## src/rtl/m_ps2_kbd.sv

```systemverilog
`timescale 1ns/1ps
`default_nettype none
// ============================================================================
// m_ps2_kbd : PS/2 keyboard receiver with scancode FIFO and 16-bit bus port
// Rev 1.0
// ============================================================================
module m_ps2_kbd #(
  parameter int FILTER_LEN  = 8,
  parameter int TIMEOUT_CYC = 50000,
  parameter int FIFO_DEPTH  = 8
) (
  input  logic        sys_clk_i,
  input  logic        sys_rst_i,
  input  logic        ps2c_i,
  input  logic        ps2d_i,
  input  logic [15:0] dat_dat_i,
  input  logic        dat_we_i,
  input  logic        dat_cyc_i,
  input  logic        dat_stb_i,
  output logic [15:0] dat_dat_o,
  output logic        dat_ack_o
);

  localparam int C_FILT_W = (FILTER_LEN > 1) ? $clog2(FILTER_LEN) : 1;
  localparam int C_TMO_W  = $clog2(TIMEOUT_CYC + 1);
  localparam int C_PTR_W  = (FIFO_DEPTH > 1) ? $clog2(FIFO_DEPTH) : 1;
  localparam int C_CNT_W  = $clog2(FIFO_DEPTH + 1);

  localparam logic [C_FILT_W-1:0] C_FILT_LAST = C_FILT_W'(FILTER_LEN - 1);
  localparam logic [C_TMO_W-1:0]  C_TMO_LAST  = C_TMO_W'(TIMEOUT_CYC - 1);
  localparam logic [C_CNT_W-1:0]  C_FULL_CNT  = C_CNT_W'(FIFO_DEPTH);

  typedef enum logic [1:0] {
    ST_IDLE   = 2'd0,
    ST_DATA   = 2'd1,
    ST_PARITY = 2'd2,
    ST_STOP   = 2'd3
  } state_t;

  // synchronizers and clock filter
  logic                ps2c_s1_q, ps2c_s2_q, ps2d_s1_q, ps2d_s2_q;
  logic                ps2c_filt_q, ps2c_filt_d;
  logic [C_FILT_W-1:0] filt_cnt_q, filt_cnt_d;
  logic                fall_w;

  // receiver
  state_t              state_q, state_d;
  logic [2:0]          bit_cnt_q, bit_cnt_d;
  logic [7:0]          shift_q, shift_d;
  logic                parity_q, parity_d;
  logic [C_TMO_W-1:0]  tmo_q, tmo_d;
  logic                push_w, frame_err_w;

  // FIFO, flags and bus
  logic [7:0]          mem_q [FIFO_DEPTH];
  logic [C_PTR_W-1:0]  wr_ptr_q, wr_ptr_d, rd_ptr_q, rd_ptr_d;
  logic [C_CNT_W-1:0]  count_q, count_d;
  logic                ovf_q, ovf_d, err_q, err_d;
  logic                ack_q, ack_d;
  logic [15:0]         dat_q, dat_d;
  logic                req_w, rd_req_w, wr_req_w;
  logic                valid_w, full_w, pop_w, clr_w, push_ok_w, ovf_set_w;
  logic                unused_bits_w;

  assign unused_bits_w = ^{dat_dat_i[15], dat_dat_i[12:1]};

  // The filtered clock flips only after FILTER_LEN consecutive disagreeing samples.
  always_comb begin
    ps2c_filt_d = ps2c_filt_q;
    filt_cnt_d  = '0;
    if (ps2c_s2_q != ps2c_filt_q) begin
      if (filt_cnt_q == C_FILT_LAST) begin
        ps2c_filt_d = ps2c_s2_q;
      end else begin
        filt_cnt_d = filt_cnt_q + C_FILT_W'(1);
      end
    end
    fall_w = ps2c_filt_q & ~ps2c_filt_d;
  end

  always_comb begin
    state_d     = state_q;
    bit_cnt_d   = bit_cnt_q;
    shift_d     = shift_q;
    parity_d    = parity_q;
    tmo_d       = '0;
    push_w      = 1'b0;
    frame_err_w = 1'b0;
    if ((state_q != ST_IDLE) && !fall_w) begin
      tmo_d = tmo_q + C_TMO_W'(1);
    end
    case (state_q)
      ST_IDLE: begin
        if (fall_w && !ps2d_s2_q) begin
          state_d   = ST_DATA;
          bit_cnt_d = '0;
        end
      end
      ST_DATA: begin
        if (fall_w) begin
          shift_d   = {ps2d_s2_q, shift_q[7:1]};
          bit_cnt_d = bit_cnt_q + 3'd1;
          if (bit_cnt_q == 3'd7) begin
            state_d = ST_PARITY;
          end
        end
      end
      ST_PARITY: begin
        if (fall_w) begin
          parity_d = ps2d_s2_q;
          state_d  = ST_STOP;
        end
      end
      ST_STOP: begin
        if (fall_w) begin
          if (ps2d_s2_q && (^{shift_q, parity_q})) begin
            push_w = 1'b1;
          end else begin
            frame_err_w = 1'b1;
          end
          state_d = ST_IDLE;
        end
      end
      default: state_d = ST_IDLE;
    endcase
    // An abandoned partial frame is discarded silently, without touching flags.
    if ((state_q != ST_IDLE) && !fall_w && (tmo_q == C_TMO_LAST)) begin
      state_d   = ST_IDLE;
      bit_cnt_d = '0;
      shift_d   = '0;
      parity_d  = 1'b0;
      tmo_d     = '0;
    end
  end

  always_comb begin
    req_w     = dat_cyc_i & dat_stb_i & ~ack_q;
    rd_req_w  = req_w & ~dat_we_i;
    wr_req_w  = req_w & dat_we_i;
    valid_w   = (count_q != '0);
    full_w    = (count_q == C_FULL_CNT);
    pop_w     = rd_req_w & valid_w;
    clr_w     = wr_req_w & dat_dat_i[0];
    // A simultaneous pop frees the slot, so a push into a full FIFO still lands.
    push_ok_w = push_w & (~full_w | pop_w) & ~clr_w;
    ovf_set_w = push_w & full_w & ~pop_w;

    wr_ptr_d = wr_ptr_q;
    rd_ptr_d = rd_ptr_q;
    count_d  = count_q;
    if (clr_w) begin
      wr_ptr_d = '0;
      rd_ptr_d = '0;
      count_d  = '0;
    end else begin
      if (push_ok_w) wr_ptr_d = wr_ptr_q + C_PTR_W'(1);
      if (pop_w)     rd_ptr_d = rd_ptr_q + C_PTR_W'(1);
      case ({push_ok_w, pop_w})
        2'b10:   count_d = count_q + C_CNT_W'(1);
        2'b01:   count_d = count_q - C_CNT_W'(1);
        default: count_d = count_q;
      endcase
    end

    // Hardware set wins over a same-cycle software clear.
    ovf_d = (ovf_q & ~(wr_req_w & dat_dat_i[14])) | ovf_set_w;
    err_d = (err_q & ~(wr_req_w & dat_dat_i[13])) | frame_err_w;

    ack_d = req_w;
    dat_d = 16'h0000;
    if (rd_req_w) begin
      dat_d = {valid_w, ovf_q, err_q, 5'b00000, (valid_w ? mem_q[rd_ptr_q] : 8'h00)};
    end
  end

  always_ff @(posedge sys_clk_i or negedge sys_rst_i) begin
    if (!sys_rst_i) begin
      ps2c_s1_q   <= 1'b1;
      ps2c_s2_q   <= 1'b1;
      ps2d_s1_q   <= 1'b1;
      ps2d_s2_q   <= 1'b1;
      ps2c_filt_q <= 1'b1;
      filt_cnt_q  <= '0;
      state_q     <= ST_IDLE;
      bit_cnt_q   <= '0;
      shift_q     <= '0;
      parity_q    <= 1'b0;
      tmo_q       <= '0;
      wr_ptr_q    <= '0;
      rd_ptr_q    <= '0;
      count_q     <= '0;
      ovf_q       <= 1'b0;
      err_q       <= 1'b0;
      ack_q       <= 1'b0;
      dat_q       <= 16'h0000;
    end else begin
      ps2c_s1_q   <= ps2c_i;
      ps2c_s2_q   <= ps2c_s1_q;
      ps2d_s1_q   <= ps2d_i;
      ps2d_s2_q   <= ps2d_s1_q;
      ps2c_filt_q <= ps2c_filt_d;
      filt_cnt_q  <= filt_cnt_d;
      state_q     <= state_d;
      bit_cnt_q   <= bit_cnt_d;
      shift_q     <= shift_d;
      parity_q    <= parity_d;
      tmo_q       <= tmo_d;
      wr_ptr_q    <= wr_ptr_d;
      rd_ptr_q    <= rd_ptr_d;
      count_q     <= count_d;
      ovf_q       <= ovf_d;
      err_q       <= err_d;
      ack_q       <= ack_d;
      dat_q       <= dat_d;
    end
  end

  // Storage needs no reset: the pointers and count define what is valid.
  always_ff @(posedge sys_clk_i) begin
    if (push_ok_w) begin
      mem_q[wr_ptr_q] <= shift_q;
    end
  end

  assign dat_ack_o = ack_q;
  assign dat_dat_o = dat_q;

endmodule
`default_nettype wire

```

## config.mk

```make
export PLATFORM = ihp-sg13g2
export DESIGN_NAME = m_ps2_kbd
export DESIGN_NICKNAME = d
export VERILOG_FILES = /design/src/rtl/m_ps2_kbd.sv
export SDC_FILE = /design/constraint.sdc
export NUM_CORES = 1
export LEC_CHECK = 0
export BUFFER_PORTS_ARGS = -buffer_cell sg13g2_buf_2
export CAP_MARGIN = 10
export CELL_PAD_IN_SITES_DETAIL_PLACEMENT = 2
export CELL_PAD_IN_SITES_GLOBAL_PLACEMENT = 2
export CORE_ASPECT_RATIO = 0.9
export CORE_MARGIN = 20
export CORE_UTILIZATION = 39
export DETAILED_ROUTE_END_ITERATION = 10
export PLACE_DENSITY_LB_ADDON = 0.1
export SETUP_SLACK_MARGIN = 0.5
export SYNTH_ARGS = -nofsm -noshare
export SYNTH_HDL_FRONTEND = slang
export SYNTH_SLANG_ARGS = --single-unit
export TNS_END_PERCENT = 20
```

## constraint.sdc

```tcl
create_clock -name sys_clk_i -period 1.6 [get_ports sys_clk_i]
set_input_delay 0.4 -clock sys_clk_i [delete_from_list [all_inputs] [get_ports sys_clk_i]]
set_output_delay 0.4 -clock sys_clk_i [all_outputs]
set_load 0.05 [all_outputs]
```

# == Word-level counts from Yosys, hierarchy flattened ==
# Memories as Yosys holds them, arrays and structs flattened.
# Cells that the tools add are included.
# op_classes
mux,39
multipliers,0
n_shift,0
n_reduce_logical,21
n_lt_le_gt_ge,0
div_mod_pow,0
n_eq_ne,15
addsub,7
bitwise_logic,26
# ops
op,n
16-bit 2-to-1 mux,3
8-bit 2-to-1 mux,4
3-bit 2-to-1 mux,9
16-bit by 1-bit adder with 16-bit output (second input constant),1
16-bit == test (second input constant),1
1-bit bitwise AND,15
3-bit inequality test (second input constant),5
1-bit 2-to-1 mux,13
3-bit by 1-bit adder with 3-bit output (second input constant),4
2-bit 2-to-1 mux,6
2-bit nonzero test,6
9-bit parity,1
1-bit inverter,8
2-bit case mux with 4 select lines,1
4-bit case mux with 2 select lines,1
2-bit == test (second input constant),3
3-bit == test (second input constant),2
3-bit case mux with 2 select lines,1
3-bit nonzero test,2
5-bit AND reduction,1
4-bit by 1-bit adder with 4-bit output (second input constant),1
2-bit by 1-bit == test with 1-bit output (second input constant),2
4-bit == test (second input constant),1
1-bit logical AND,4
9 further kinds,13
# word_totals
ramBits,64
ff_bits,67
n_memories,1
romBits,0
word_cells,127
latch_bits,0
# mem_list
name,words,width,rd,rd_clocked_by_memory_dff,write_ports,line,source
mem_q,8,8,1,0,1,55,logic [7:0] mem_q [FIFO_DEPTH];

# == Depth between registers and ports, before layout ==
# Gate-level depths: netlist of the first run.
# depth
word_depth,12
mapped_depth,10
depth_no_buf,7

# == Worst setup path before layout of the first run ==
# Ideal clock, no wire load.
# synth_timing
path_kind,input-to-reg
from,in dat_cyc_i
to,mem mem_q[7][7]
stages,9
t_required_ns,1.478
arrival_time_ns,1.493
n_path_buf,2
path_slack_ns,-0.015
path_cell_list,nand3b_1 nor2_2 nor3_1 or2_1 or3_1 buf_4 nor4_2 buf_2 mux2_1
# synth_via
elab_chain_cells,9
word_cells_on_any_way,12
classes_between,mux: 2; bitwise: 10
# synth_lines
item,line,source
start: declaration,18,"input logic dat_cyc_i,"
1-bit bitwise AND * (2 in series),137,req_w = dat_cyc_i & dat_stb_i & ~ack_q;
1-bit bitwise AND,138,rd_req_w = req_w & ~dat_we_i;
1-bit bitwise AND,142,pop_w = rd_req_w & valid_w;
1-bit OR,145,push_ok_w = push_w & (~full_w | pop_w) & ~clr_w;
1-bit bitwise AND,145,
1-bit bitwise AND *,145,
1-bit 2-to-1 mux *,220,if (push_ok_w) begin
1-bit 2-to-1 mux (not written as such) *,221,mem_q[wr_ptr_q] <= shift_q;
end: declaration,55,
# Every way passes the cells marked *; elsewhere a longest branch is shown, timed or not.

# == Worst setup path after layout of the first run ==
# layout_timing
from,reg shift_q[0]
to,reg count_q[1]
# layout_via
elab_chain_cells,10
word_cells_on_any_way,12
classes_between,eq/ne: 2; mux: 5; bitwise: 2; reduce/logical: 3
# layout_lines
item,line,source
start: declaration,49,"logic [7:0] shift_q, shift_d;"
start signal: assignment,205,shift_q <= shift_d;
9-bit parity *,116,"if (ps2d_s2_q && (^{shift_q, parity_q})) begin"
1-bit logical AND *,116,
1-bit 2-to-1 mux *,116,
1-bit 2-to-1 mux *,115,if (fall_w) begin
1-bit 2-to-1 mux *,92,case (state_q)
1-bit bitwise AND * (2 in series),145,
2-bit by 1-bit == test with 1-bit output / 2-bit == test (equally long branches),158,"case ({push_ok_w, pop_w})"
4-bit case mux with 2 select lines,158,
4-bit 2-to-1 mux,151,if (clr_w) begin
end signal: assignment,210,count_q <= count_d;
end: declaration,57,"logic [C_CNT_W-1:0] count_q, count_d;"
# Marked as above.
# A chain may end at the register's enable or synchronous reset.

==> results.tsv, run 1 <==
metric	value	unit
CTS clock-pin slew for the worst setup and hold paths	20	ps
GR peak layer	Metal2	
Metal2 global-route usage	0.1536	
grt total ovfl	0	
Worst setup EP type	register	
startpoint types	register	
TritonCTS clock tree	done	
end of the worst hold path	ps2c_s1_q$_DFF_PN1_	
Critical Path Source	shift_q[0]$_DFFE_PN0P_	
XOR/XNOR Fraction of Synth Area	0.04478	
Hold Crit Depth	2	
outcome	complete, but fails checks	
slew margin rel.	0.8992	
total track usage	0.06216	
Final Skew	6.238	ps
failing checks	fanout limit, setup timing	
Cell Area, Synth	10700	µm²
die width	214.6	µm
Root Driver	buf_8	
post-synthesis sequential area ratio	0.5770	
Starting DRT DRC Count	147	
Core Footprint	26350	µm²
number of synthesized register bits	126	
IO buf count	21	
CP arrival	1850	ps
vias in the first global route	4442	
Metal3 global-route usage	0.1003	
I/O pins	40	
Num CTS Buffers	49	
Post-Syn Instances	491	
Final WS setup	-1.469	ps
largest net degree at the start of global routing	17	
P_leak	884.4	nW
WP data required	1850	ps
FF-to-FF path depth	10	
Worst-Skew Late Latency	370	ps
endpoints failing hold	0	
DRC violations left	0	
Tap Count	0	
final non-filler cell area	13670	µm²
max-fanout violation count	1	
initial antenna violation count	0	
Metal3 routed WL	8.105	mm
first-pass GRT wire length	30.07	mm
routed wl Metal4	82	µm
worst hold margin	144.8	ps
max_cap viols	0	
post-route ant nets	0	
Vias/cell	5.857	
Antenna Cells	0	
CTS max path bufs	3	
worst hold path type	primary input to register	
DP Area	11570	µm²
critical path fanouts, max	6	
FF-to-FF End	count_q[1]$_DFFE_PN0P_	
worst reg2reg startpoint	shift_q[0]$_DFFE_PN0P_	
Tightest Pin Transition	252.6	ps
largest family of logic cells by synthesized area	multiplexers	
Area Overhead vs Synth	27.76	%
layout cell share with drive strength beyond 1	0.2421	
WL final	19.16	mm
die area	42300	µm²
Yosys warning count	1	
Final period util	1.001	
GRT Metal4 Usage	0	
top-area cell type share of the netlist area	0.5770	
WL/cell	28.81	µm
Final Setup Violations	2	
Hold Startpoint	ps2c_i	
Hold Buf Count CTS	0	
# rows	40	
Initial Util	0.4061	
minimum clock period	1601	ps
Pwr per Cell Area	696.2	nW/µm²
gpl congestion	0.4751	
post-synthesis simple-gate area fraction	0.1167	
complex-gate fraction of the synthesized area	0.03578	
Yosys top cell by area	dfrbpq_1	
RSZ-0062 raised after global routing	yes	
Slew Limit Fails	0	
dpl hpwl	13.44	mm
die height	197.1	µm
CTS Sinks	126	
Nets	688	
Synth Flop Type	dfrbpq_1	
Worst Path Class, Setup	register to register	
post-synth cell types	33	
Metal2 Wirelength	10.97	mm
Max rail drop VDD	8.942	mV
TritonRoute pass-1 iters	4	
synthesized area per cell	21.79	µm²
reg-to-reg slack, setup	-1	ps
Vias	3895	
fmax	0.6244	GHz
synth top area cells	dfrbpq_1, mux2_1, mux4_1	
multiplexer share of the synthesized area	0.1757	
CTS H-Tree Depth	5	
[critical path, cell delays in order, from the launching register on]
cell and delay (ps):
dfrbpq_2 180, xnor2_1 100, xnor2_1 110, xnor2_1 120
xnor2_1 170, buf_2 120, or3_1 200, buf_2 110
buf_8 80, mux2_1 140, mux2_1 150
[synth_stat cells, types with 4 or more instances]
cell type  number
a21oi_1        23
and2_1          4
buf_1          30
buf_2           5
buf_4           5
dfrbpq_1      126
inv_1          17
mux2_1         70
mux4_1         16
nand2_1        29
nand2b_1        5
nand3_1        11
nand4_1         6
nor2_1         47
nor2b_1        13
nor3_1          9
o21ai_1        18
xnor2_1        25
xor2_1          8
[cell usage in the layout (no fill, tap or decap), types with 12 or more instances in the layout]
cell        n
tiehi      64
xnor2_1    25
nand2_1    25
dfrbpq_2   12
inv_1      19
mux2_1     70
nor2_2     16
nor2_1     32
buf_2      23
dfrbpq_1  114
buf_16     16
o21ai_1    18
buf_8      55
mux4_1     16
buf_1      45
a21oi_1    12
[stage by stage]
step                setup TNS [ps]  utilization  total power, mW  cells  worst slack (ps)
finish                      -1.920       0.5188            9.515    665            -1.469
global route                 -4716       0.5188            9.793    665            -135.5
CTS                              0       0.4992            9.512    661            0.6120
detailed placement           -3783       0.4393            5.331    604            -131.0
global placement             -3298       0.4393            5.308    604            -119.6
floorplan                   -36.20            -            5.145    558            -2.690
[metal layers]
layer | vias up | part of all wire
Metal2 | 1801 | 0.57
Metal1 | 2082 | -
Metal4 | 0 | 0.0043
Metal3 | 12 | 0.42
Metal5 | - | 0
[power breakdown]
part           total (mW)  switching (mW)  internal [mW]
Sequential           4.56           0.110           4.45
Combinational       0.786           0.341          0.445
Clock                4.16            1.20           2.96
Total                9.51            1.65           7.86
[flip-flops by register name, summed over array words and instances, names as in the netlist, 2 cells and up]
signal      cells
mem_q          64
tmo_q          16
dat_dat_o      11
shift_q         8
count_q         4
bit_cnt_q       3
filt_cnt_q      3
rd_ptr_q        3
wr_ptr_q        3
state_q         2
[logic make-up (layout without fill, tap and decap cells)]
family                 Yosys count  after routing
AO/OA/AOI/OAI                   42             42
multiplexers                    86             86
flip-flops                     126            126
AND/OR/NAND/NOR                142            142
other                            2             69
XOR/XNOR                        33             33
buffers and inverters           60            167
[repair_timing]
action                     in CTS  in global routing
pin swaps                       9                 39
resized for setup               7                 96
hold endpoints to repair        0                  0
setup endpoints to repair     121                127
setup buffers                   6                  4
[final cells by class]
| class | count | area (µm²) |
|---|---|---|
| Tie cell | 69 | 500.8 |
| Sequential cell | 126 | 6194 |
| Clock inverter | 2 | 10.89 |
| Timing Repair Buffer | 99 | 1185 |
| Fill cell | 1512 | 12680 |
| Inverter | 17 | 92.53 |
| Clock buffer | 49 | 1504 |
| Multi-Input combinational cell | 303 | 4180 |
[worst max-delay path by stage]
stage / end / slack (ps)
floorplan: mem_q[7][7]$_DFFE_PP_ / -3
global placement: mem_q[3][2]$_DFFE_PP_ / -120
detailed placement: mem_q[6][1]$_DFFE_PP_ / -130
CTS: mem_q[3][2]$_DFFE_PP_ / 0.6
global route: mem_q[3][3]$_DFFE_PP_ / -140
finish: count_q[1]$_DFFE_PN0P_ / -1
(Power assumes the default switching activity.)
==> inputs of run 2 (changes only) <==
REMOVE_ABC_BUFFERS = 1   (was not set)
==> run 2 against run 1 <==
  * Clock power barely moved
  * Via count shrank 0.90%
  * Routed wire length increased by 1.5%
  * First-iteration DRC count down 13%
  * Highest routed layer unchanged
  * Clock skew increased by 3.7 ps
  * Critical path type unchanged
  * Count of clock-buffer cells in the layout unchanged
  * Largest power group unchanged
  * Final area rose by 0.24%
  * Non-clock buffer count shrank 2
  * The run still ends with fanout limit, setup timing unresolved
  * Hold slack lost 8.2 ps
==> results.tsv, run 2 (synthesis gave the netlist of run 1 again) <==
metric	value	unit	change
end of the worst hold path	ps2c_s1_q$_DFF_PN1_		unchanged
die area	42300	µm²	unchanged
worst reg2reg startpoint	ps2c_s2_q$_DFF_PN1_		was shift_q[0]$_DFFE_PN0P_
Core Footprint	26350	µm²	unchanged
CTS Sinks	126		unchanged
Tap Count	0		unchanged
CTS clock-pin slew for the worst setup and hold paths	20	ps	about the same
# rows	40		unchanged
die height	197.1	µm	unchanged
grt total ovfl	0		unchanged
Max rail drop VDD	5.628	mV	was 8.942 mV
Vias	3860		was 3895
Final WS setup	-11.63	ps	was -1.469 ps
most common cell after layout, fill and taps aside	dfrbpq_1		unchanged
Final Skew	9.915	ps	was 6.238 ps
Root Driver	buf_8		unchanged
max-fanout violation count	1		unchanged
Worst Path Class, Setup	register to register		unchanged
WL final	19.45	mm	was 19.16 mm
outcome	complete, but fails checks		unchanged
Slew Limit Fails	0		unchanged
first-pass GRT wire length	30.45	mm	was 30.07 mm
Antenna Cells	0		unchanged
Num CTS Buffers	49		unchanged
failing checks	fanout limit, setup timing		unchanged
Worst setup EP type	register		unchanged
FF-to-FF End	mem_q[2][1]$_DFFE_PP_		was count_q[1]$_DFFE_PN0P_
Nets	686		was 688
Final period util	1.007		was 1.001
worst hold path type	primary input to register		unchanged
critical path fanouts, max	8		was 6
Power Total	9.541	mW	was 9.515 mW
vias in the first global route	4458		was 4442
max_cap viols	0		unchanged
CP arrival	1860	ps	was 1850 ps
dpl hpwl	13.19	mm	was 13.44 mm
WL/cell	29.34	µm	was 28.81 µm
WP data required	1850	ps	about the same
gpl congestion	0.4778		was 0.4751
fill count	1514		was 1512
initial antenna violation count	0		unchanged
layout cell share with drive strength beyond 1	0.2398		was 0.2421
startpoint types	register		unchanged
CTS H-Tree Depth	5		unchanged
IO buf count	21		unchanged
FF-to-FF path depth	9		was 10
Tightest Pin Transition	357.8	ps	was 252.6 ps
post-route ant nets	0		unchanged
die width	214.6	µm	unchanged
slew margin rel.	0.8573		was 0.8992
DRC violations left	0		unchanged
Hold Buf Count CTS	0		unchanged
largest net degree at the start of global routing	17		unchanged
DP Cell Count	601		was 604
Finished Layout Cells	663		was 665
Pwr per Cell Area	696.4	nW/µm²	was 696.2 nW/µm²
Hold Startpoint	ps2c_i		unchanged
number of flip-flops under the largest register name	64		unchanged
total track usage	0.06317		was 0.06216
endpoints failing hold	0		unchanged
most flop-heavy register	mem_q		unchanged
Area Overhead vs Synth	28.07	%	was 27.76%
minimum clock period	1612	ps	was 1601 ps
Final Setup Violations	3		was 2
Hold Crit Depth	2		unchanged
fmax	0.6205	GHz	was 0.6244 GHz
Vias/cell	5.822		was 5.857
I/O pins	40		unchanged
most frequent cells in the layout	dfrbpq_1, mux2_1, tiehi		unchanged
Initial Util	0.4061		unchanged
Starting DRT DRC Count	128		was 147
P_leak	880.9	nW	was 884.4 nW
Worst-Skew Late Latency	370	ps	about the same
CTS max path bufs	3		unchanged
TritonCTS clock tree	done		unchanged
TritonRoute pass-1 iters	4		unchanged
RSZ-0062 raised after global routing	yes		unchanged
reg-to-reg slack, setup	-10	ps	was -1 ps
## run 2: cell count changes in the layout (fill, tap and decap cells not counted), moves of 4 or more
cell / delta
nand2_1: -4
buf_2: -5
buf_1: +5
buf_4: -5
nand2_2: +4
nor2_1: -4
nor2_2: +4
## run 2: power breakdown
| part | internal, mW | switching [mW] |
|---|---|---|
| clock network | 2.96 | 1.19 |
| logic | 0.456 | 0.351 |
| registers | 4.46 | 0.121 |
## run 2: worst max-delay path, cell delays in order (launching register included)
cell and delay [ps]:
dfrbpq_1 170, nor2b_2 110, nor2b_2 120, nand3_1 130, or2_1 170, nor4_2 150, buf_2 140, nand4_1 200
buf_8 150, mux2_1 140
## run 2: layout make-up
| type | instances | area [µm²] | area share |
|---|---|---|---|
| multi-input combinational | 303 | 4204 | 0.3068 |
| clock inverter | 2 | 10.89 | 0.0007946 |
| inverter | 17 | 92.53 | 0.006754 |
| sequential | 126 | 6193 | 0.4520 |
| timing repair buffer | 97 | 1196 | 0.08727 |
| tie | 69 | 500.8 | 0.03655 |
| clock buffer | 49 | 1504 | 0.1098 |
## run 2: how the worst max path moves through the flow
stage                            start                    end  slack [ps]  cells after the start
2_1_floorplan                dat_cyc_i  mem_q[2][0]$_DFFE_PP_        -200                      7
3_3_place_gp                 dat_cyc_i  mem_q[7][2]$_DFFE_PP_         -90                      9
3_5_place_dp                 dat_cyc_i  mem_q[6][2]$_DFFE_PP_        -120                     10
4_1_cts           parity_q$_DFFE_PN0P_  mem_q[5][0]$_DFFE_PP_          20                      8
5_1_grt        filt_cnt_q[2]$_DFF_PN0_  mem_q[2][7]$_DFFE_PP_        -170                      9
6_report           ps2c_s2_q$_DFF_PN1_  mem_q[2][1]$_DFFE_PP_         -10                      9
## run 2: layer usage
layer,vias up,global-route usage,wire [µm]
Metal1,2066,-,-
Metal2,1785,0.1584,11140
Metal3,9,0.09920,8170
Metal4,0,0.001247,138
Metal5,-,0,0
## run 2: what timing repair did
item / 4_1_cts / 5_1_grt
setup endpoints to repair: 121 / 126
pin swaps: 11 / 43
setup buffers: 4 / 7
gates resized for setup: 5 / 97
## run 2: metrics by stage
stage / area (µm²) / worst slack (ps) / TNS (ps) / hold slack, ps / util
3_3_place_gp: 11560 / -89.53 / -2576 / 186.4 / 0.4388
5_1_grt: 13700 / -169.3 / -6645 / 97.13 / 0.5200
2_1_floorplan: 10760 / -198.9 / -8279 / 183.6 / -
6_report: 13700 / -11.63 / -18.17 / 136.6 / 0.5200
3_5_place_dp: 11560 / -119.4 / -4270 / 186.2 / 0.4388
4_1_cts: 13120 / 19.35 / 0 / 123.9 / 0.4981
==> inputs of run 3 (changes only) <==
CELL_PAD_IN_SITES_DETAIL_PLACEMENT = 1   (was 2)
CELL_PAD_IN_SITES_GLOBAL_PLACEMENT = 1   (was 2)
CORE_UTILIZATION = 45   (was 39)
CTS_CLUSTER_SIZE = 8   (was not set)
==> run 3 against run 2 <==
  * The flow finishes with violations (fanout limit)
  * First-iteration DRC count rose by 32%
  * Setup slack improved by 55 ps
  * Register-to-register slack improved by 50 ps
  * Critical path type unchanged
  * Critical path depth is the same
  * Final cell count up 2.7%
  * Via count up 1.0%
==> results.tsv, run 3 (synthesis gave the netlist of run 1 again) <==
metric	value	unit	change
CTS max path bufs	3		unchanged
layout cell share with drive strength beyond 1	0.2364		was 0.2398
Top Family by Delay on Critical Path	XOR/XNOR gates		was simple AND/OR/NAND/NOR gates
# rows	37		was 40
Nets	704		was 686
CP arrival	1790	ps	was 1860 ps
failing checks	fanout limit		was fanout limit, setup timing
first-pass GRT wire length	29.82	mm	was 30.45 mm
Final Skew	19.24	ps	was 9.915 ps
CP bufs+invs	2		unchanged
Vias/cell	5.727		was 5.822
number of flip-flops under the largest register name	64		unchanged
max_cap viols	0		unchanged
grt total ovfl	0		unchanged
Tightest Pin Transition	269.2	ps	was 357.8 ps
RSZ-0062 raised after global routing	yes		unchanged
outcome	complete, but fails checks		unchanged
TritonRoute pass-1 iters	4		unchanged
I/O pins	40		unchanged
CTS H-Tree Depth	5		unchanged
P_leak	606.6	nW	was 880.9 nW
cell breakdown of the critical path	xnor2_1 > xnor2_1 > xnor2_1 > xnor2_1 > buf_2 > or3_1 > nor4_2 > buf_8 > mux2_1		was nor2b_2 > nor2b_2 > nand3_1 > or2_1 > nor4_2 > buf_2 > nand4_1 > buf_8 > mux2_1
Antenna Cells	0		unchanged
Area Overhead vs Synth	28.87	%	was 28.07%
post-route ant nets	0		unchanged
Root Driver	buf_8		unchanged
max layer used	Metal4		unchanged
slowest stage delay, CP	180	ps	was 200 ps
Worst Path Class, Setup	register to register		unchanged
slew margin rel.	0.8927		was 0.8573
Max rail drop VDD	7.710	mV	was 5.628 mV
WL final	19.01	mm	was 19.45 mm
Vias	3900		was 3860
most frequent cells in the layout	dfrbpq_1, mux2_1, buf_1		was dfrbpq_1, mux2_1, tiehi
endpoints failing hold	0		unchanged
dpl hpwl	12.58	mm	was 13.19 mm
CTS Sinks	126		unchanged
initial antenna violation count	0		unchanged
most used cell, CP	xnor2_1		was nor2b_2
fmax	0.6423	GHz	was 0.6205 GHz
Worst setup EP type	register		unchanged
gpl congestion	0.5196		was 0.4778
max-fanout violation count	1		unchanged
Pwr per Cell Area	689.2	nW/µm²	was 696.4 nW/µm²
worst-path cell with the longest stage delay	dfrbpq_2		was nand4_1
minimum clock period	1557	ps	was 1612 ps
Final Setup Violations	0		was 3
total track usage	0.06909		was 0.06317
DRC violations left	0		unchanged
critical path fanouts, max	8		unchanged
CTS clock-pin slew for the worst setup and hold paths	20	ps	about the same
TritonCTS clock tree	done		unchanged
most flop-heavy register	mem_q		unchanged
Hold Buf Count CTS	0		unchanged
Metal2 Wirelength	10.61	mm	was 11.14 mm
Tap Count	0		unchanged
Final period util	0.9731		was 1.007
Slew Limit Fails	0		unchanged
die area	37720	µm²	was 42300 µm²
vias in the first global route	4322		was 4458
Power Total	9.502	mW	was 9.541 mW
routed wl Metal4	173	µm	was 138 µm
WP data required	1830	ps	was 1850 ps
Core Util, Final	0.6075		was 0.5200
largest net degree at the start of global routing	17		unchanged
WL/cell	27.92	µm	was 29.34 µm
Initial Util	0.4715		was 0.4061
die width	202.5	µm	was 214.6 µm
Starting DRT DRC Count	169		was 128
Worst-Skew Late Latency	370	ps	about the same
IO buf count	21		unchanged
startpoint types	register		unchanged
worst hold path type	primary input to register		unchanged
Metal3 routed WL	8.225	mm	was 8.170 mm
die height	186.3	µm	was 197.1 µm
Num CTS Buffers	49		unchanged
most common cell after layout, fill and taps aside	dfrbpq_1		unchanged
Core Footprint	22690	µm²	was 26350 µm²
## run 3: changes by cell type in the layout (fill, tap and decap cells not counted), sizes merged
cell	before	now
buf	146	164
## run 3: layout make-up
| type | count | area, µm² |
|---|---|---|
| Sequential cell | 126 | 6194 |
| Timing Repair Buffer | 115 | 1290 |
| Fill cell | 1299 | 8905 |
| Clock inverter | 2 | 10.89 |
| Multi-Input combinational cell | 303 | 4193 |
| Tie cell | 69 | 500.8 |
| Clock buffer | 49 | 1504 |
| Inverter | 17 | 92.53 |
## run 3: what timing repair did
item                       in CTS  in global routing
setup buffers                  17                 14
setup endpoints to repair     115                125
gates resized for setup         9                 93
pin swaps                      13                 44
## run 3: through the flow
stage          instances  setup TNS, ps  setup WS, ps  area (µm²)  hold slack, ps
6_report             681              0         43.11       13790           147.9
5_1_grt              681         -952.7        -74.42       13790           131.9
4_1_cts              667              0         28.67       13240           130.6
3_5_place_dp         599          -3930        -156.1       11540           184.8
3_3_place_gp         599          -2358        -107.3       11540           188.5
2_1_floorplan        515          -8279        -198.9       10760           183.6
## run 3: path summary, 6_finish.rpt
check                                            start                      end  cells after the start  slack, ps
worst max-delay path            shift_q[2]$_DFFE_PN0P_    mem_q[7][1]$_DFFE_PP_                      9         40
worst min-delay path                            ps2d_i      ps2d_s1_q$_DFF_PN1_                      2        150
worst max register to register  shift_q[2]$_DFFE_PN0P_    mem_q[7][1]$_DFFE_PP_                      9         40
worst min register to register     ps2c_s1_q$_DFF_PN1_      ps2c_s2_q$_DFF_PN1_                      0        190
max in group asynchronous                    sys_rst_i       tmo_q[1]$_DFF_PN0_                      3        850
min in group asynchronous                    sys_rst_i  rd_ptr_q[1]$_DFFE_PN0P_                      2        370
## run 3: report_power, final
part | internal, mW | switching [mW]
logic | 0.446 | 0.358
clock network | 2.96 | 1.17
registers | 4.46 | 0.106
## run 3: worst register-to-register path: stages, from the launching register on
cell	delay, ps
dfrbpq_2	180
xnor2_1	110
xnor2_1	130
xnor2_1	130
xnor2_1	150
buf_2	110
or3_1	180
nor4_2	130
buf_8	140
mux2_1	170
## run 3: per-layer routing
layer / global-route usage / vias to the layer above
Metal3: 0.1107 / 18
Metal5: 0 / -
Metal4: 0 / 0
Metal1: - / 2108
Metal2: 0.1735 / 1774
